This run uses the ASAP7 PDK with modified .lib files. The gates' delay, capacitance and power values were changed, so the results differ from those of the original ASAP7. The other PDK files (.lef, .gds, wire RC) are unchanged.

$ cat src/rtl/pe_pkg.sv
// Shared widths, field-slice helpers and set-operation encodings for the
// coverage processing element.
package pe_pkg;

    typedef enum logic [1:0] {
        MODE_ANY      = 2'd0,
        MODE_ALL      = 2'd1,
        MODE_ONE      = 2'd2,
        MODE_TWO_PLUS = 2'd3
    } pe_mode_e;

    function automatic int diff_w(input int coord_w);
        return coord_w + 1;
    endfunction

    function automatic int sqr_w(input int coord_w);
        return 2 * coord_w + 3;
    endfunction

    function automatic int rsq_w(input int rad_w);
        return 2 * rad_w;
    endfunction

    function automatic int max_w(input int a, input int b);
        return (a > b) ? a : b;
    endfunction

    // Derived widths for the default 4-bit coordinate/radius configuration.
    localparam int DIFF_W = diff_w(4);
    localparam int SQR_W  = sqr_w(4);
    localparam int RSQ_W  = rsq_w(4);

    // A {x,y} pair holds x in the upper half and y in the lower half.
    function automatic int xy_x_lsb(input int coord_w);
        return coord_w;
    endfunction

    function automatic int xy_y_lsb(input int coord_w);
        return 0;
    endfunction

    function automatic int cent_lsb(input int idx, input int coord_w);
        return idx * 2 * coord_w;
    endfunction

    function automatic int rad_lsb(input int idx, input int rad_w);
        return idx * rad_w;
    endfunction

endpackage

$ cat src/rtl/pe_dist_lane.sv
// One circle's datapath: signed differences, squared distance and squared
// radius, then the boundary-mode compare against the S2 registers.
module pe_dist_lane
    import pe_pkg::*;
#(
    parameter int COORD_W = 4,
    parameter int RAD_W   = 4
) (
    input  logic               clk,
    input  logic               rst,
    input  logic               i_adv,
    input  logic [COORD_W-1:0] i_px,
    input  logic [COORD_W-1:0] i_py,
    input  logic [COORD_W-1:0] i_cx,
    input  logic [COORD_W-1:0] i_cy,
    input  logic [RAD_W-1:0]   i_rad,
    input  logic               i_edge_incl,
    output logic               o_cov
);

    localparam int L_DIFF_W = diff_w(COORD_W);
    localparam int L_SQR_W  = sqr_w(COORD_W);
    localparam int L_RSQ_W  = rsq_w(RAD_W);
    localparam int L_CMP_W  = max_w(L_SQR_W, L_RSQ_W);

    logic signed [L_DIFF_W-1:0] w_dx, w_dy;
    logic signed [L_DIFF_W-1:0] r_dx, r_dy;
    logic        [RAD_W-1:0]    r_rad;
    logic signed [L_SQR_W-1:0]  w_dxe, w_dye, w_sum;
    logic        [L_RSQ_W-1:0]  w_r2;
    logic        [L_SQR_W-1:0]  r_d2;
    logic        [L_RSQ_W-1:0]  r_r2;
    logic        [L_CMP_W-1:0]  w_d2x, w_r2x;

    assign w_dx = $signed({1'b0, i_px}) - $signed({1'b0, i_cx});
    assign w_dy = $signed({1'b0, i_py}) - $signed({1'b0, i_cy});

    // Sign-extend before squaring so negative differences square correctly.
    assign w_dxe = L_SQR_W'(r_dx);
    assign w_dye = L_SQR_W'(r_dy);
    assign w_sum = w_dxe * w_dxe + w_dye * w_dye;
    assign w_r2  = L_RSQ_W'(r_rad) * L_RSQ_W'(r_rad);

    always_ff @(posedge clk or posedge rst) begin
        if (rst) begin
            r_dx  <= '0;
            r_dy  <= '0;
            r_rad <= '0;
            r_d2  <= '0;
            r_r2  <= '0;
        end else if (i_adv) begin
            r_dx  <= w_dx;
            r_dy  <= w_dy;
            r_rad <= i_rad;
            r_d2  <= $unsigned(w_sum);
            r_r2  <= w_r2;
        end
    end

    assign w_d2x = L_CMP_W'(r_d2);
    assign w_r2x = L_CMP_W'(r_r2);
    assign o_cov = i_edge_incl ? (w_d2x <= w_r2x) : (w_d2x < w_r2x);

endmodule

$ cat src/rtl/pe_cov_pipe.sv
// Three-stage coverage PE: per-circle distance lanes, set operation over the
// coverage bits and a saturating per-frame hit counter under a global stall.
module pe_cov_pipe
    import pe_pkg::*;
#(
    parameter int NUM_CIRC = 3,
    parameter int COORD_W  = 4,
    parameter int RAD_W    = 4,
    parameter int CNT_W    = 8
) (
    input  logic                            clk,
    input  logic                            rst,
    input  logic                            in_valid,
    output logic                            in_ready,
    input  logic [2*COORD_W-1:0]            coord_i,
    input  logic [NUM_CIRC*2*COORD_W-1:0]   cent_i,
    input  logic [NUM_CIRC*RAD_W-1:0]       rad_i,
    input  logic [1:0]                      mode_i,
    input  logic                            edge_incl_i,
    input  logic                            last_i,
    output logic                            out_valid,
    input  logic                            out_ready,
    output logic [NUM_CIRC-1:0]             covered_o,
    output logic                            hit_o,
    output logic [CNT_W-1:0]                cnt_o,
    output logic                            frame_done_o
);

    localparam int PC_W = $clog2(NUM_CIRC + 1);

    logic                w_adv;
    logic                r_v1, r_v2, r_v3;
    pe_mode_e            r_mode1, r_mode2;
    logic                r_edge1, r_edge2;
    logic                r_last1, r_last2;
    logic [NUM_CIRC-1:0] w_cov;
    logic [PC_W-1:0]     w_pop;
    logic                w_hit;
    logic [CNT_W-1:0]    w_base, w_cnt_nxt;
    logic [NUM_CIRC-1:0] r_cov;
    logic                r_hit;
    logic [CNT_W-1:0]    r_cnt;
    logic                r_fd;

    assign w_adv    = !r_v3 | out_ready;
    assign in_ready = w_adv;

    for (genvar g = 0; g < NUM_CIRC; g++) begin : g_lane
        pe_dist_lane #(
            .COORD_W (COORD_W),
            .RAD_W   (RAD_W)
        ) u_lane (
            .clk         (clk),
            .rst         (rst),
            .i_adv       (w_adv),
            .i_px        (coord_i[xy_x_lsb(COORD_W) +: COORD_W]),
            .i_py        (coord_i[xy_y_lsb(COORD_W) +: COORD_W]),
            .i_cx        (cent_i[cent_lsb(g, COORD_W) + xy_x_lsb(COORD_W) +: COORD_W]),
            .i_cy        (cent_i[cent_lsb(g, COORD_W) + xy_y_lsb(COORD_W) +: COORD_W]),
            .i_rad       (rad_i[rad_lsb(g, RAD_W) +: RAD_W]),
            .i_edge_incl (r_edge2),
            .o_cov       (w_cov[g])
        );
    end

    always_comb begin
        w_pop = '0;
        for (int unsigned i = 0; i < NUM_CIRC; i++) begin
            w_pop = w_pop + PC_W'(w_cov[i]);
        end
    end

    always_comb begin
        w_hit = 1'b0;
        case (r_mode2)
            MODE_ANY:      w_hit = (w_pop != '0);
            MODE_ALL:      w_hit = (w_pop == PC_W'(NUM_CIRC));
            MODE_ONE:      w_hit = (w_pop == PC_W'(1));
            MODE_TWO_PLUS: w_hit = (w_pop >= PC_W'(2));
            default:       w_hit = 1'b0;
        endcase
    end

    // S3 only loads when its previous beat has left (or never existed), and
    // its registers hold across bubbles, so they already carry the committed
    // count; a frame_done beat makes the next beat start from zero.
    assign w_base    = r_fd ? '0 : r_cnt;
    assign w_cnt_nxt = (w_base == '1) ? w_base : w_base + CNT_W'(w_hit);

    always_ff @(posedge clk or posedge rst) begin
        if (rst) begin
            r_v1    <= 1'b0;
            r_v2    <= 1'b0;
            r_v3    <= 1'b0;
            r_mode1 <= MODE_ANY;
            r_mode2 <= MODE_ANY;
            r_edge1 <= 1'b0;
            r_edge2 <= 1'b0;
            r_last1 <= 1'b0;
            r_last2 <= 1'b0;
            r_cov   <= '0;
            r_hit   <= 1'b0;
            r_cnt   <= '0;
            r_fd    <= 1'b0;
        end else if (w_adv) begin
            r_v1    <= in_valid;
            r_mode1 <= pe_mode_e'(mode_i);
            r_edge1 <= edge_incl_i;
            r_last1 <= last_i;
            r_v2    <= r_v1;
            r_mode2 <= r_mode1;
            r_edge2 <= r_edge1;
            r_last2 <= r_last1;
            r_v3    <= r_v2;
            if (r_v2) begin
                r_cov <= w_cov;
                r_hit <= w_hit;
                r_cnt <= w_cnt_nxt;
                r_fd  <= r_last2;
            end
        end
    end

    assign out_valid    = r_v3;
    assign covered_o    = r_cov;
    assign hit_o        = r_hit;
    assign cnt_o        = r_cnt;
    assign frame_done_o = r_fd;

endmodule

$ cat config.mk
export PLATFORM = asap7
export DESIGN_NAME = pe_cov_pipe
export DESIGN_NICKNAME = d
export VERILOG_FILES = /design/src/rtl/pe_pkg.sv /design/src/rtl/pe_dist_lane.sv /design/src/rtl/pe_cov_pipe.sv
export SDC_FILE = /design/constraint.sdc
export NUM_CORES = 1
export LEC_CHECK = 0
export ABC_AREA = 1
export BUFFER_PORTS_ARGS = -buffer_cell BUFx2_ASAP7_75t_R
export CAP_MARGIN = 40
export CORE_ASPECT_RATIO = 1.4
export CORE_MARGIN = 1.5
export CORE_UTILIZATION = 45
export CORNER = TC
export DETAILED_ROUTE_END_ITERATION = 12
export REMOVE_ABC_BUFFERS = 1
export SLEW_MARGIN = 25
export SYNTH_ARGS = -nofsm -noshare
export SYNTH_HDL_FRONTEND = slang
export SYNTH_SLANG_ARGS = --single-unit
export TC_NLDM_LIB_FILES = /design/modified/asap7sc7p5t_AO_RVT_TT_nldm_211120.lib /design/modified/asap7sc7p5t_INVBUF_RVT_TT_nldm_220122.lib /design/modified/asap7sc7p5t_OA_RVT_TT_nldm_211120.lib /design/modified/asap7sc7p5t_SIMPLE_RVT_TT_nldm_211120.lib /design/modified/asap7sc7p5t_SEQ_RVT_TT_nldm_220123.lib
$ cat constraint.sdc
# times in ps, capacitances in fF
create_clock -name clk -period 640 [get_ports clk]
set_input_delay 64 -clock clk [delete_from_list [all_inputs] [get_ports clk]]
set_output_delay 64 -clock clk [all_outputs]
set_load 1 [all_outputs]
$ cat asap7_excerpts/config.mk
# From asap7/config.mk (excerpt)
# A value set with ?= is a default, which the design's own settings replace.
export DONT_USE_CELLS          = *x1p*_ASAP7* *xp*_ASAP7*
export DONT_USE_CELLS          += SDF* ICG*
export PLACE_DENSITY ?= 0.60
export MIN_ROUTING_LAYER       ?= M2
export MIN_CLK_ROUTING_LAYER   ?= M4
export MAX_ROUTING_LAYER       ?= M7
$ cat asap7_excerpts/tech.lef
# From asap7/lef/asap7_tech_1x_201209.lef (excerpt)
LAYER M2
  TYPE ROUTING ;
  DIRECTION HORIZONTAL ;
  WIDTH 0.018 ;
  PITCH 0.045 0.036 ;
END M2
LAYER M3
  TYPE ROUTING ;
  DIRECTION VERTICAL ;
  PITCH 0.036 ;
  WIDTH 0.018 ;
END M3
LAYER M4
  TYPE ROUTING ;
  DIRECTION HORIZONTAL ;
  PITCH 0.048 ;
  WIDTH 0.024 ;
END M4
LAYER M5
  TYPE ROUTING ;
  DIRECTION VERTICAL ;
  PITCH 0.048 ;
  WIDTH 0.024 ;
END M5
LAYER M6
  TYPE ROUTING ;
  DIRECTION HORIZONTAL ;
  PITCH 0.064 ;
  WIDTH 0.032 ;
END M6
LAYER M7
  TYPE ROUTING ;
  DIRECTION VERTICAL ;
  PITCH 0.064 ;
  WIDTH 0.032 ;
  TYPE ROUTING ;
  DIRECTION VERTICAL ;
END M7
# From asap7/lef/asap7sc7p5t_28_R_1x_220121a.lef (excerpt)
SITE asap7sc7p5t
  CLASS CORE ;
  SIZE 0.054 BY 0.270 ;
END asap7sc7p5t
$ cat asap7_excerpts/setRC.tcl
# From asap7/setRC.tcl (excerpt)
# Resistance in kohm and capacitance in fF, per um of wire. Final timing uses extracted values instead.
set_layer_rc -layer M2 -resistance 4.62311E-02 -capacitance 1.84542E-01
set_layer_rc -layer M3 -resistance 3.63251E-02 -capacitance 1.53955E-01
set_layer_rc -layer M4 -resistance 2.03083E-02 -capacitance 1.89434E-01
set_layer_rc -layer M5 -resistance 1.93005E-02 -capacitance 1.71593E-01
set_layer_rc -layer M6 -resistance 1.18619E-02 -capacitance 1.76146E-01
set_layer_rc -layer M7 -resistance 1.25311E-02 -capacitance 1.47030E-01
set_wire_rc -signal -resistance 3.23151E-02 -capacitance 1.73323E-01
set_wire_rc -clock -resistance 5.13971E-02 -capacitance 1.44549E-01
$ cat asap7_excerpts/modified/cells.lib
/* Modified .lib (not the original ASAP7 values) */
/* Excerpt of the modified library that the flow read. It holds, for a selection of cell families,
   the type with the most instances after synthesis (run 1). It also covers part of the worst setup
   path after synthesis (run 1). Delay tables are given for some arcs of that path, cut to the rows
   and columns near its slews and loads. Where several tables fit an arc's edges, the slowest sets
   its delay; tables that set no delay on this path are left out. Further tables are examples, with
   their first few index points only. Units and nominal conditions, the same in each file, are given
   once. Other cells, attributes and tables are omitted. */
/* /design/modified/asap7sc7p5t_AO_RVT_TT_nldm_211120.lib (modified) */
library (asap7sc7p5t_AO_RVT_TT_nldm_211120) {
  delay_model : table_lookup;
  capacitive_load_unit (1,ff);
  leakage_power_unit : "1pW";
  time_unit : "1ps";
  voltage_unit : "1V";
  input_threshold_pct_fall : 50;
  input_threshold_pct_rise : 50;
  nom_voltage : 0.7;
  output_threshold_pct_fall : 50;
  output_threshold_pct_rise : 50;
  slew_lower_threshold_pct_fall : 10;
  slew_lower_threshold_pct_rise : 10;
  slew_upper_threshold_pct_fall : 90;
  slew_upper_threshold_pct_rise : 90;
  lu_table_template (delay_template_7x7_x1) {
    variable_1 : input_net_transition;
    variable_2 : total_output_net_capacitance;
  }
  cell (AO21x1_ASAP7_75t_R) {
    area : 0.08748;
    leakage_power () {
      value : 207.479;
    }
    pin (Y) {
      direction : output;
      function : "(A1 * A2) + (B)";
    }
    pin (A1) {
      direction : input;
      capacitance : 0.66723;
      rise_capacitance : 0.66723;
      fall_capacitance : 0.656975;
    }
    pin (A2) {
      direction : input;
      capacitance : 0.684024;
      rise_capacitance : 0.684024;
      fall_capacitance : 0.683532;
    }
    pin (B) {
      direction : input;
      capacitance : 0.684884;
      rise_capacitance : 0.677412;
      fall_capacitance : 0.684884;
    }
  }
  cell (AOI22x1_ASAP7_75t_R) {
    area : 0.1458;
    pin (Y) {
      direction : output;
      function : "(!A1 * !B1) + (!A1 * !B2) + (!A2 * !B1) + (!A2 * !B2)";
      timing () {
        related_pin : "B2";
        timing_sense : negative_unate;
        timing_type : combinational;
        when : "(!A1 * A2 * B1)";
        cell_rise (delay_template_7x7_x1) {
          index_1 ("10, 20, 40");
          index_2 ("0.72, 1.44, 2.88");
          values ( \
            "10.7177, 13.0566, 17.6309", \
            "12.7016, 15.1026, 19.7054", \
            "15.6339, 18.4763, 23.7218" \
          );
        }
      }
    }
    pin (A1) {
      direction : input;
      capacitance : 1.2855;
      rise_capacitance : 1.2855;
      fall_capacitance : 1.26443;
    }
    pin (A2) {
      direction : input;
      capacitance : 1.44656;
      rise_capacitance : 1.44649;
      fall_capacitance : 1.44656;
    }
    pin (B1) {
      direction : input;
      capacitance : 1.17295;
      rise_capacitance : 1.17295;
      fall_capacitance : 1.17181;
    }
    pin (B2) {
      direction : input;
      capacitance : 1.34562;
      rise_capacitance : 1.32881;
      fall_capacitance : 1.34562;
    }
  }
}
/* /design/modified/asap7sc7p5t_INVBUF_RVT_TT_nldm_220122.lib (modified) */
library (asap7sc7p5t_INVBUF_RVT_TT_nldm_211120) {
  lu_table_template (delay_template_7x7_x1) {
    variable_1 : input_net_transition;
    variable_2 : total_output_net_capacitance;
  }
  cell (BUFx2_ASAP7_75t_R) {
    area : 0.0729;
    leakage_power () {
      value : 133.697;
    }
    pin (Y) {
      direction : output;
      function : "A";
      timing () {
        related_pin : "A";
        timing_sense : positive_unate;
        timing_type : combinational;
        cell_rise (delay_template_7x7_x1) {
          index_1 ("5, 10");
          index_2 ("1.44, 2.88, 5.76");
          values ( \
            "14.0541, 16.8057, 21.764", \
            "15.5293, 18.2231, 23.2723" \
          );
        }
      }
    }
    pin (A) {
      direction : input;
      capacitance : 0.710591;
      rise_capacitance : 0.710591;
      fall_capacitance : 0.710526;
    }
  }
  cell (INVx1_ASAP7_75t_R) {
    area : 0.04374;
    leakage_power () {
      value : 90.0395;
    }
    pin (Y) {
      direction : output;
      function : "!A";
      timing () {
        related_pin : "A";
        timing_sense : negative_unate;
        timing_type : combinational;
        cell_rise (delay_template_7x7_x1) {
          index_1 ("10, 20, 40, 80");
          index_2 ("0.72, 1.44, 2.88");
          values ( \
            "4.61066, 6.15643, 9.17584", \
            "6.1444, 8.09236, 11.2172", \
            "8.31565, 10.9703, 14.9651", \
            "11.1744, 14.9053, 20.5326" \
          );
        }
      }
    }
    pin (A) {
      direction : input;
      capacitance : 0.669522;
      rise_capacitance : 0.669522;
      fall_capacitance : 0.669219;
    }
  }
}
/* /design/modified/asap7sc7p5t_OA_RVT_TT_nldm_211120.lib (modified) */
library (asap7sc7p5t_OA_RVT_TT_nldm_211120) {
  lu_table_template (delay_template_7x7_x1) {
    variable_1 : input_net_transition;
    variable_2 : total_output_net_capacitance;
  }
  cell (OA21x2_ASAP7_75t_R) {
    area : 0.10206;
    leakage_power () {
      value : 275.624;
    }
    pin (Y) {
      direction : output;
      function : "(A1 * B) + (A2 * B)";
      timing () {
        related_pin : "A1";
        timing_sense : positive_unate;
        timing_type : combinational;
        cell_rise (delay_template_7x7_x1) {
          index_1 ("5, 10");
          index_2 ("1.44, 2.88");
          values ( \
            "18.9314, 22.2414", \
            "20.2964, 23.6042" \
          );
        }
      }
    }
    pin (A1) {
      direction : input;
      capacitance : 0.704449;
      rise_capacitance : 0.694874;
      fall_capacitance : 0.704449;
    }
    pin (A2) {
      direction : input;
      capacitance : 0.742812;
      rise_capacitance : 0.741583;
      fall_capacitance : 0.742812;
    }
    pin (B) {
      direction : input;
      capacitance : 0.727271;
      rise_capacitance : 0.727271;
      fall_capacitance : 0.717691;
    }
  }
}
/* /design/modified/asap7sc7p5t_SIMPLE_RVT_TT_nldm_211120.lib (modified) */
library (asap7sc7p5t_SIMPLE_RVT_TT_nldm_211120) {
  lu_table_template (delay_template_7x7_x1) {
    variable_1 : input_net_transition;
    variable_2 : total_output_net_capacitance;
  }
  power_lut_template (power_template_7x7_x1) {
    variable_1 : input_transition_time;
    variable_2 : total_output_net_capacitance;
  }
  cell (AND3x1_ASAP7_75t_R) {
    area : 0.08748;
    leakage_power () {
      value : 166.254;
    }
    pin (Y) {
      direction : output;
      function : "(A * B * C)";
      timing () {
        related_pin : "A";
        timing_sense : positive_unate;
        timing_type : combinational;
        cell_rise (delay_template_7x7_x1) {
          index_1 ("5, 10, 20");
          index_2 ("0.72, 1.44, 2.88");
          values ( \
            "15.7703, 18.4936, 23.151", \
            "16.7033, 19.4607, 24.0646", \
            "18.7669, 21.445, 26.0942" \
          );
        }
      }
    }
    pin (A) {
      direction : input;
      capacitance : 0.660526;
      rise_capacitance : 0.659794;
      fall_capacitance : 0.660526;
    }
    pin (B) {
      direction : input;
      capacitance : 0.619377;
      rise_capacitance : 0.619377;
      fall_capacitance : 0.606033;
    }
    pin (C) {
      direction : input;
      capacitance : 0.618565;
      rise_capacitance : 0.618565;
      fall_capacitance : 0.60399;
    }
  }
  cell (FAx1_ASAP7_75t_R) {
    area : 0.20412;
    leakage_power () {
      value : 246.139;
    }
    pin (CON) {
      direction : output;
      function : "(!A * !B) + (!A * !CI) + (!B * !CI)";
    }
    pin (SN) {
      direction : output;
      function : "(A * B * !CI) + (A * !B * CI) + (!A * B * CI) + (!A * !B * !CI)";
      timing () {
        related_pin : "CON";
        timing_sense : negative_unate;
        timing_type : combinational_fall;
        when : "(A * B * !CI)";
        cell_fall (delay_template_7x7_x1) {
          index_1 ("10, 20, 40, 80");
          index_2 ("0.72, 1.44");
          values ( \
            "6.06396, 7.90132", \
            "7.84756, 9.85818", \
            "10.2405, 12.9778", \
            "13.3399, 17.107" \
          );
        }
      }
    }
    pin (A) {
      direction : input;
      capacitance : 1.75388;
      rise_capacitance : 1.75036;
      fall_capacitance : 1.75388;
    }
    pin (B) {
      direction : input;
      capacitance : 1.91684;
      rise_capacitance : 1.91603;
      fall_capacitance : 1.91684;
    }
    pin (CI) {
      direction : input;
      capacitance : 1.43468;
      rise_capacitance : 1.43261;
      fall_capacitance : 1.43468;
    }
  }
  cell (NAND2x1_ASAP7_75t_R) {
    area : 0.08748;
    leakage_power () {
      value : 107.658;
    }
    pin (Y) {
      direction : output;
      function : "(!A) + (!B)";
      timing () {
        related_pin : "A";
        timing_sense : negative_unate;
        timing_type : combinational;
        cell_rise (delay_template_7x7_x1) {
          index_1 ("5, 10, 20");
          index_2 ("0.72, 1.44");
          values ( \
            "9.23562, 11.8738", \
            "10.7623, 13.4871", \
            "14.0181, 16.6915" \
          );
        }
      }
    }
    pin (A) {
      direction : input;
      capacitance : 1.23773;
      rise_capacitance : 1.23773;
      fall_capacitance : 1.19246;
    }
    pin (B) {
      direction : input;
      capacitance : 1.23791;
      rise_capacitance : 1.23605;
      fall_capacitance : 1.23791;
    }
  }
  cell (NOR2x1_ASAP7_75t_R) {
    area : 0.08748;
    leakage_power () {
      value : 150.175;
    }
    pin (Y) {
      direction : output;
      function : "(!A * !B)";
      timing () {
        related_pin : "A";
        timing_sense : negative_unate;
        timing_type : combinational;
        cell_fall (delay_template_7x7_x1) {
          index_1 ("20, 40, 80");
          index_2 ("0.72, 1.44, 2.88, 5.76");
          values ( \
            "10.7922, 12.9772, 16.8248, 24.2242", \
            "14.3063, 17.372, 22.1714, 29.8498", \
            "19.3443, 23.2327, 29.8607, 40.1581" \
          );
        }
      }
      internal_power () {
        related_pin : "B";
        rise_power (power_template_7x7_x1) {
          index_1 ("5, 10, 20");
          index_2 ("0.72, 1.44");
          values ( \
            "0.269136, 0.27441", \
            "0.260603, 0.268719", \
            "0.254744, 0.259069" \
          );
        }
      }
    }
    pin (A) {
      direction : input;
      capacitance : 1.02139;
      rise_capacitance : 0.983018;
      fall_capacitance : 1.02139;
    }
    pin (B) {
      direction : input;
      capacitance : 1.03752;
      rise_capacitance : 1.03752;
      fall_capacitance : 1.035;
    }
  }
  cell (OR3x1_ASAP7_75t_R) {
    area : 0.08748;
    leakage_power () {
      value : 153.119;
    }
    pin (Y) {
      direction : output;
      function : "(A) + (B) + (C)";
      timing () {
        related_pin : "A";
        timing_sense : positive_unate;
        timing_type : combinational;
        cell_rise (delay_template_7x7_x1) {
          index_1 ("5, 10");
          index_2 ("0.72, 1.44, 2.88");
          values ( \
            "12.1073, 14.8921, 20.1844", \
            "13.6322, 16.4118, 21.7124" \
          );
        }
      }
    }
    pin (A) {
      direction : input;
      capacitance : 0.627;
      rise_capacitance : 0.627;
      fall_capacitance : 0.624777;
    }
    pin (B) {
      direction : input;
      capacitance : 0.586246;
      rise_capacitance : 0.574248;
      fall_capacitance : 0.586246;
    }
    pin (C) {
      direction : input;
      capacitance : 0.586549;
      rise_capacitance : 0.573431;
      fall_capacitance : 0.586549;
    }
  }
  cell (TIEHIx1_ASAP7_75t_R) {
    area : 0.04374;
    leakage_power () {
      value : 1.00836;
    }
    pin (H) {
      direction : output;
      function : "1";
    }
  }
  cell (XOR2x2_ASAP7_75t_R) {
    area : 0.16038;
    leakage_power () {
      value : 287.154;
    }
    pin (Y) {
      direction : output;
      function : "(A * !B) + (!A * B)";
      timing () {
        related_pin : "B";
        timing_sense : negative_unate;
        timing_type : combinational;
        when : "A";
        cell_fall (delay_template_7x7_x1) {
          index_1 ("5, 10, 20");
          index_2 ("1.44, 2.88");
          values ( \
            "14.3594, 15.98", \
            "14.9845, 16.6013", \
            "16.1484, 17.7634" \
          );
        }
      }
      internal_power () {
        related_pin : "B";
        when : "!A";
        rise_power (power_template_7x7_x1) {
          index_1 ("5, 10");
          index_2 ("1.44, 2.88");
          values ( \
            "0.257477, 0.265529", \
            "0.253833, 0.26233" \
          );
        }
      }
    }
    pin (A) {
      direction : input;
      capacitance : 1.02213;
      rise_capacitance : 0.931453;
      fall_capacitance : 1.02213;
    }
    pin (B) {
      direction : input;
      capacitance : 1.07895;
      rise_capacitance : 1.07895;
      fall_capacitance : 1.07041;
    }
  }
}
/* /design/modified/asap7sc7p5t_SEQ_RVT_TT_nldm_220123.lib (modified) */
library (asap7sc7p5t_SEQ_RVT_TT_nldm_220123) {
  lu_table_template (delay_template_7x7) {
    variable_1 : input_net_transition;
    variable_2 : total_output_net_capacitance;
  }
  power_lut_template (passive_power_template_7x1) {
    variable_1 : input_transition_time;
  }
  cell (DFFASRHQNx1_ASAP7_75t_R) {
    area : 0.37908;
    leakage_power () {
      value : 265.471;
    }
    pin (QN) {
      direction : output;
      function : "IQN";
      timing () {
        related_pin : "CLK";
        timing_sense : non_unate;
        timing_type : rising_edge;
        cell_rise (delay_template_7x7) {
          index_1 ("5, 10, 20");
          index_2 ("5.76, 11.52");
          values ( \
            "55.3761, 72.3709", \
            "56.5869, 73.5819", \
            "58.9379, 75.9472" \
          );
        }
      }
    }
    pin (CLK) {
      direction : input;
      capacitance : 0.592511;
      rise_capacitance : 0.592511;
      fall_capacitance : 0.590203;
      internal_power () {
        when : "(!D * !RESETN * !SETN * !QN)";
        rise_power (passive_power_template_7x1) {
          index_1 ("5, 10, 20");
          values ( \
            "0.456594, 0.451625, 0.44328" \
          );
        }
      }
    }
    pin (D) {
      direction : input;
      capacitance : 0.718949;
      rise_capacitance : 0.718949;
      fall_capacitance : 0.715206;
    }
    pin (RESETN) {
      direction : input;
      capacitance : 0.946931;
      rise_capacitance : 0.946931;
      fall_capacitance : 0.943775;
    }
    pin (SETN) {
      direction : input;
      capacitance : 1.3817;
      rise_capacitance : 1.37887;
      fall_capacitance : 1.3817;
    }
    ff (IQN,IQNN) {
      clear : "!SETN";
      clocked_on : "CLK";
      next_state : "!D";
      preset : "!RESETN";
    }
  }
}
Results with the modified .lib:
Use of the excerpt's cells after synthesis (run 1):

Instances and area
* INVx1: count 212, total area 9.273 um2
* DFFASRHQNx1: count 117, total area 44.352 um2
* NOR2x1: count 117, total area 10.235 um2
* AO21x1: count 99, total area 8.661 um2
* AND3x1: count 80, total area 6.998 um2
* XOR2x2: count 67, total area 10.745 um2
* OA21x2: count 51, total area 5.205 um2
* FAx1: count 49, total area 10.002 um2
* NAND2x1: count 39, total area 3.412 um2
* BUFx2: count 31, total area 2.260 um2
* AOI22x1: count 22, total area 3.208 um2
* OR3x1: count 14, total area 1.225 um2
* TIEHIx1: count 1, total area 0.044 um2
* other types (21): count 158, total area 19.027 um2
* all cells: count 1057, total area 134.646 um2

Worst setup path after synthesis (run 1), arc by arc:

Ideal clock, no wire load.

* path type: register to register
* clock arrival at the launching flip-flop: 0.0 ps

Arcs
* DFFASRHQNx1: arc CLK -> QN, edges rise -> rise, input transition 0.0 ps, output load 5.90 fF, arc delay 54.6 ps, output arrival 54.6 ps
* NOR2x1: arc A -> Y, edges rise -> fall, input transition 45.1 ps, output load 1.99 fF, arc delay 20.0 ps, output arrival 74.6 ps
* INVx1: arc A -> Y, edges fall -> rise, input transition 21.0 ps, output load 1.39 fF, arc delay 8.1 ps, output arrival 82.7 ps
* OA21x2: arc B -> Y, edges rise -> rise, input transition 9.4 ps, output load 1.04 fF, arc delay 19.6 ps, output arrival 102.3 ps
* NOR2x1: arc B -> Y, edges rise -> fall, input transition 10.1 ps, output load 1.37 fF, arc delay 9.0 ps, output arrival 111.3 ps
* AO21x1: arc A1 -> Y, edges fall -> fall, input transition 12.6 ps, output load 1.92 fF, arc delay 21.4 ps, output arrival 132.7 ps
* FAx1: arc B -> CON, edges fall -> rise, input transition 14.0 ps, output load 1.75 fF, arc delay 17.7 ps, output arrival 150.4 ps
* FAx1: arc CON -> SN, edges rise -> fall, input transition 28.9 ps, output load 0.67 fF, arc delay 8.7 ps, output arrival 159.2 ps
* INVx1: arc A -> Y, edges fall -> rise, input transition 14.8 ps, output load 2.53 fF, arc delay 9.4 ps, output arrival 168.6 ps
* XOR2x2: arc B -> Y, edges rise -> fall, input transition 13.5 ps, output load 1.02 fF, arc delay 14.9 ps, output arrival 183.5 ps
* XOR2x2: arc A -> Y, edges fall -> rise, input transition 5.7 ps, output load 1.63 fF, arc delay 17.8 ps, output arrival 201.3 ps
* OA21x2: arc A1 -> Y, edges rise -> rise, input transition 7.3 ps, output load 1.43 fF, arc delay 19.5 ps, output arrival 220.8 ps
* FAx1: arc CI -> CON, edges rise -> fall, input transition 11.0 ps, output load 0.67 fF, arc delay 8.8 ps, output arrival 229.6 ps
* INVx1: arc A -> Y, edges fall -> rise, input transition 15.2 ps, output load 0.73 fF, arc delay 5.4 ps, output arrival 235.1 ps
* OA21x2: arc B -> Y, edges rise -> rise, input transition 6.0 ps, output load 1.65 fF, arc delay 20.3 ps, output arrival 255.4 ps
* INVx1: arc A -> Y, edges rise -> fall, input transition 11.9 ps, output load 0.68 fF, arc delay 4.3 ps, output arrival 259.6 ps
* AO21x1: arc B -> Y, edges fall -> fall, input transition 4.3 ps, output load 1.92 fF, arc delay 20.3 ps, output arrival 280.0 ps
* FAx1: arc B -> CON, edges fall -> rise, input transition 14.0 ps, output load 0.98 fF, arc delay 14.2 ps, output arrival 294.2 ps
* NOR2x1: arc A -> Y, edges rise -> fall, input transition 22.0 ps, output load 1.35 fF, arc delay 13.1 ps, output arrival 307.3 ps
* AOI22x1: arc B2 -> Y, edges fall -> rise, input transition 15.6 ps, output load 0.72 fF, arc delay 11.8 ps, output arrival 319.2 ps

* arrival: 319.2 ps
* data required time: 620.9 ps
* setup slack: 301.8 ps

Results with the modified .lib:
==> reports/results.txt, run 1 <==
commonest non-fill, non-tap cell in the layout - INVx1
via count - 9059
total gr overflow - 0
Tot GR Track Use - 7.83%
Max Cap Viol - 0
non-filler cells, final - 1399
Die Wd - 17.6 microns
Max VDD drop - 4.43 mV
yosys warns - 1
router iterations before antenna repair - 4
mean post-synth cell area - 0.127 sq um
crit-path max cell delay - 59 ps
Crit Path Max Fanout - 6
Worst setup EP type - flip-flop
commonest non-fill, non-tap cells in the layout - INVx1, NOR2x1, DFFASRHQNx1, TIEHIx1, AO21x1
R2R setup slack - 282 ps
routed wl M3 - 1.40 mm
adder-cell share of the synthesized area - 8.40%
Comb pwr share - 63.0%
Hold Vio Cnt, Final - 0
drt drc - 0
Hold Startpoint - rad_i[4]
Tcrit/Tclk final - 55.9%
hpwl dp - 1.97 mm
Die Footprint - 413 sq um
setup TNS - 0 ps
FF+latch count, synth - 117
Layout area overhead - 13.4%
clk slew on worst S/H paths - 13 ps
Starting Density - 45.6%
CTS buffer count - 17
r2r endpoint - g_lane[1].u_lane.r_d2[8]
Nets - 1337
Placed Instances - 1364
largest net degree at the start of global routing - 78
Compound-Gate Fraction of Synth Area - 20.3%
Core Area - 295 sq um
Clock Skew - 5.08 ps
Worst Hold Class - in2reg
CP startpoint kind - flip-flop
Post-synth ARST share - 100%
Hold Path Sink - g_lane[1].u_lane.r_rad[0]
vias in the first global route - 8863
crit path time final - 358 ps
Post-DRT Antenna Nets - 0
required time of the critical path - 695 ps
Clock Power Share - 12.1%
first-pass GRT wire length - 4.22 mm
routed length on M2 - 914 microns
Pint - 1.72 mW
DRT iter0 DRCs - 168
Main synth FF type - DFFASRHQNx1
Sw Pwr - 0.945 mW
WL final - 2.54 mm
Worst Hold Path Cells - 2
# port buffers - 66
status - completed
Leak Pwr - 131 nW
Sw Share - 35.4%
M4 WL - 176 microns
synthesized cell area - 135 sq um
post-synthesis simple-gate area fraction - 19.4%
CP max stage cell - DFFASRHQNx1
worst slew pin tran - 242 ps
largest family of logic cells by synthesized area - compound AO/OA/AOI/OAI gates
Top delay family on crit path - compound AO/OA/AOI/OAI gates
I/O pins - 67
CTS tree - built
synth unique cells - 34
CTS root buf - BUFx4
Final setup viols - 0
CP Cell Sequence - NOR2x1 > INVx1 > OA21x2 > NOR2x1 > AO21x1 > FAx1 > INVx1 > XOR2x2 > XOR2x2 > OA21x2 > FAx1 > INVx1 > OA21x2 > INVx1 > AO21x1 > FAx1 > NOR2x1 > AOI22x1
FF-to-FF path depth - 18
WP buf/inv - 4
CP dominant cell by count - INVx1
routed length per instance - 1.82 microns
sequential area share after synthesis - 32.9%
Seq pwr share - 24.9%
deepest clock path buffer count - 2
ratio of cells with drive above 1 in the final layout - 23.8%
Die Y - 23.5 microns
Via density - 6.48
gpl congestion - 0.538
RSZ-0062 raised after global routing - false
Tot Pwr - 2.67 mW
n_diodes - 0
Max Clock Freq - 2800 MHz
Crit Path Class - reg2reg
PD cells - 17500 nW/um^2
crit path DAT - 412 ps
xor-xnor portion of the synthesized cell area - 10.0%
Clock Latency Late Sink - 76 ps
cell count after synthesis - 1057
Top Layer Used - M5
pins over their slew limit - 0
H-tree depth - 4
relative slew slack - 24.5%
clk sinks - 117
reg-to-reg startpoint - g_lane[1].u_lane.r_dx[1]
number of placement rows - 75
hold slack - 6.30 ps
-- stage by stage --
stage	area (sq um)	setup WS, ps	utilization, %
2_1_floorplan	137	36.0	-
3_3_place_gp	147	285	49.7
3_5_place_dp	148	291	50.1
4_1_cts	152	287	51.6
5_1_grt	153	270	51.7
6_report	153	282	51.7
-- final cells by class --
cell class	count	area, sq um
clock inverters	14	1.01
well taps	150	4.37
clock buffers	18	3.54
repair buffers	77	6.52
flip-flops and latches	117	44.4
inverters	214	9.43
multi-input cells	692	78.3
fillers	1706	143
tie cells	117	5.12
-- flip-flops by register name, summed over array words and instances, names as in the netlist --
register / count
out_valid: 1
r_edge2: 1
cnt_o: 8
r_mode2: 2
g_lane.u_lane.r_r2: 21
g_lane.u_lane.r_dy: 15
r_last2: 1
hit_o: 1
r_v2: 1
r_edge1: 1
r_mode1: 2
g_lane.u_lane.r_dx: 15
g_lane.u_lane.r_rad: 12
g_lane.u_lane.r_d2: 30
r_last1: 1
r_v1: 1
frame_done_o: 1
covered_o: 3
-- worst max path at each step --
stage	end	slack, ps	cells past startpoint	start
2_1_floorplan	g_lane[0].u_lane.r_d2[0]	36	4	out_ready
3_3_place_gp	g_lane[2].u_lane.r_d2[2]	285	7	out_ready
3_5_place_dp	g_lane[1].u_lane.r_d2[8]	291	18	g_lane[1].u_lane.r_dx[1]
4_1_cts	g_lane[1].u_lane.r_d2[8]	287	18	g_lane[1].u_lane.r_dx[1]
5_1_grt	g_lane[1].u_lane.r_d2[8]	270	18	g_lane[1].u_lane.r_dx[1]
6_report	g_lane[1].u_lane.r_d2[8]	282	18	g_lane[1].u_lane.r_dx[1]
-- logic make-up (layout without fill, tap and decap cells) --
family / after synthesis / in the layout
other: 1 / 117
AND/OR/NAND/NOR: 291 / 291
XOR/XNOR: 84 / 84
AO/OA/AOI/OAI: 258 / 258
adder cells (fa/ha/maj): 59 / 59
flip-flops: 117 / 117
buffers and inverters: 247 / 323
-- metal layers --
layer	vias up	GRT usage, %
M7	-	0
M6	0	0
M5	0	2.10
M4	42	2.34
M3	314	17.2
M2	5194	16.3
M1	3509	-
-- worst reg2reg max path: cells and delay by family, from the launching register on --
kind | cells | stage delay (ps)
AO/OA/AOI/OAI | 6 | 119
flip-flops | 1 | 59
adder cells (fa/ha/maj) | 3 | 52
AND/OR/NAND/NOR | 3 | 44
XOR/XNOR | 2 | 33
buffers and inverters | 4 | 29
-- synthesized netlist by cell type, types with 6 or more instances --
master | n | area [sq um]
BUFx2 | 31 | 2.26
OR3x1 | 14 | 1.22
XOR2x2 | 67 | 10.7
DFFASRHQNx1 | 117 | 44.4
MAJx2 | 10 | 1.31
FAx1 | 49 | 10.0
NOR2x1 | 117 | 10.2
AO21x1 | 99 | 8.66
OA21x2 | 51 | 5.21
OAI21x1 | 12 | 1.40
AND2x2 | 27 | 2.36
INVx1 | 212 | 9.27
AOI21x1 | 50 | 5.83
AOI22x1 | 22 | 3.21
AND3x1 | 80 | 7.00
OA22x2 | 6 | 0.875
AO32x1 | 9 | 1.05
NAND2x1 | 39 | 3.41
XNOR2x2 | 16 | 2.57
-- timing repair --
action	in CTS	in global routing
hold buffers	0	3
resized for setup	0	0
setup buffers	0	0
endpoints found under the hold margin	0	3
-- power by group through the flow --
stage          clock network [mW]  logic [mW]  registers, mW
2_1_floorplan                   0        1.55          0.659
3_3_place_gp                    0        1.66          0.671
3_5_place_dp                    0        1.69          0.671
4_1_cts                     0.327        1.69          0.665
5_1_grt                     0.335        1.75          0.670
6_report                    0.324        1.68          0.664
No activity file was read; power rests on OpenSTA's default activity.
==> run 2: changes to the inputs <==
==> constraint.sdc (replaced) <==
# times in ps, capacitances in fF
create_clock -name clk -period 350 [get_ports clk]
set_input_delay 35 -clock clk [delete_from_list [all_inputs] [get_ports clk]]
set_output_delay 35 -clock clk [all_outputs]
set_load 1 [all_outputs]
Results with the modified .lib:
==> reports/results.txt, run 2 (synthesis results as in run 1) <==
setup slack after layout - 13.8 ps
deepest clock path buffer count - 2
vias in the first global route - 9220
Die Y - 23.5 microns
Regs by FF count - g_lane.u_lane.r_d2 x30, g_lane.u_lane.r_r2 x21
number of placement rows - 75
DRT iter0 DRCs - 187
finished layout cell area - 161 sq um
total gr overflow - 0
Largest Register - g_lane.u_lane.r_d2
Die Wd - 17.6 microns
CP startpoint kind - flip-flop
crit path DAT - 392 ps
crit path time final - 336 ps
Clock Latency Late Sink - 79 ps
Tcrit/Tclk final - 96.0%
via count - 9357
Die Footprint - 413 sq um
Area after DPL - 149 sq um
# port buffers - 66
largest net degree at the start of global routing - 75
Final setup viols - 0
WL final - 2.59 mm
Tot Pwr - 4.97 mW
first-pass GRT wire length - 4.33 mm
Leak Pwr - 140 nW
clk slew on worst S/H paths - 13 ps
Core Area - 295 sq um
status - completed
worst slew pin tran - 201 ps
Starting Density - 45.6%
Worst setup EP type - flip-flop
Crit Path Max Fanout - 6
Crit Path Class - reg2reg
I/O pins - 67
gpl congestion - 0.541
clk sinks - 117
Post-DRT Antenna Nets - 0
pins over their slew limit - 0
PD cells - 30800 nW/um^2
Tot GR Track Use - 8.00%
Max Cap Viol - 0
routed length per instance - 1.71 microns
Layout area overhead - 19.7%
max reg flops - 30
Hold Vio Cnt, Final - 0
router iterations before antenna repair - 4
pre-CTS WS - 20.3 ps
CP Cell Sequence - INVx1 > OA21x2 > NOR2x1 > AO21x1 > FAx1 > INVx1 > XOR2x2 > XOR2x2 > OA21x2 > FAx1 > INVx1 > OA21x2 > INVx1 > AO21x1 > FAx1 > NOR2x1 > AOI22x1
CTS buffer count - 17
Worst Hold Class - in2reg
CTS root buf - BUFx4
relative slew slack - 37.2%
CP dominant cell by count - INVx1
commonest non-fill, non-tap cell in the layout - INVx1
required time of the critical path - 406 ps
Core Util, Final - 54.6%
ratio of cells with drive above 1 in the final layout - 30.2%
n_diodes - 0
Max Clock Freq - 2970 MHz
drt drc - 0
CTS tree - built
Max VDD drop - 8.11 mV
CP max stage cell - DFFASRHQNx1
post-cts sizing count - 0
Nets - 1452
commonest non-fill, non-tap cells in the layout - INVx1, BUFx2, NOR2x1, DFFASRHQNx1, TIEHIx1
hpwl dp - 1.98 mm
Clock Skew - 7.44 ps
RSZ-0062 raised after global routing - false
hold slack - 2.71 ps
H-tree depth - 4
crit-path max cell delay - 57 ps
Via density - 6.18
run 2: cell types whose count changed in the layout (fill, tap and decap cells not counted), sizes merged:
cell and change:
INV -1, BUF +116
run 2: path summary, 6_finish.rpt:
| path | start | end | slack (ps) | cells past startpoint |
|---|---|---|---|---|
| max | g_lane[1].u_lane.r_dx[0] | g_lane[1].u_lane.r_d2[8] | 14 | 17 |
| min | cent_i[22] | g_lane[2].u_lane.r_dx[2] | 3 | 4 |
| max reg2reg | g_lane[1].u_lane.r_dx[0] | g_lane[1].u_lane.r_d2[8] | 14 | 17 |
| min reg2reg | r_last1 | r_last2 | 40 | 1 |
| max in group asynchronous | rst | g_lane[1].u_lane.r_dy[1] | 240 | 5 |
| min in group asynchronous | rst | cnt_o[7] | 8 | 4 |
run 2: metrics by stage:
| step | std cells | TNS (ps) |
|---|---|---|
| after floorplan | 1140 | -17475 |
| after global placement | 1378 | 0 |
| after detailed placement | 1380 | 0 |
| after CTS | 1514 | 0 |
| after global routing | 1514 | 0 |
| final | 1514 | 0 |
run 2: critical path, delay by kind of cell (launching register included):
kind            cells  cell delay (ps)
flops               1               57
xor+xnor            2               33
compound gates      6              118
buf+inv             4               32
simple gates        2               23
fa+ha+maj           3               52
run 2: metal layers:
layer	GRT usage [%]	up-vias	wire length (microns)
M1	-	3737	-
M2	17.1	5306	974
M3	17.5	262	1410
M4	2.10	52	143
M5	2.15	0	67
M6	0	0	0
M7	0	-	0
run 2: power breakdown:
group | total [mW] | switching (mW) | internal (mW)
sequential | 1.19 | 0.161 | 1.03
combinational | 3.17 | 1.37 | 1.81
clock | 0.608 | 0.209 | 0.399
run 2: repair_timing:
action,4_1_cts,5_1_grt
hold endpoints to repair,82,0
setup endpoints to repair,0,0
hold buffers,102,0
setup buffers,0,0
run 2: area by class of cell:
| cell class | instances | area (sq um) |
|---|---|---|
| clock buffers | 19 | 3.72 |
| clock inverters | 13 | 0.948 |
| fillers | 1682 | 134 |
| inverters | 214 | 9.43 |
| multi-input cells | 692 | 78.3 |
| flip-flops and latches | 117 | 44.4 |
| well taps | 150 | 4.37 |
| tie cells | 117 | 5.12 |
| repair buffers | 192 | 15.0 |
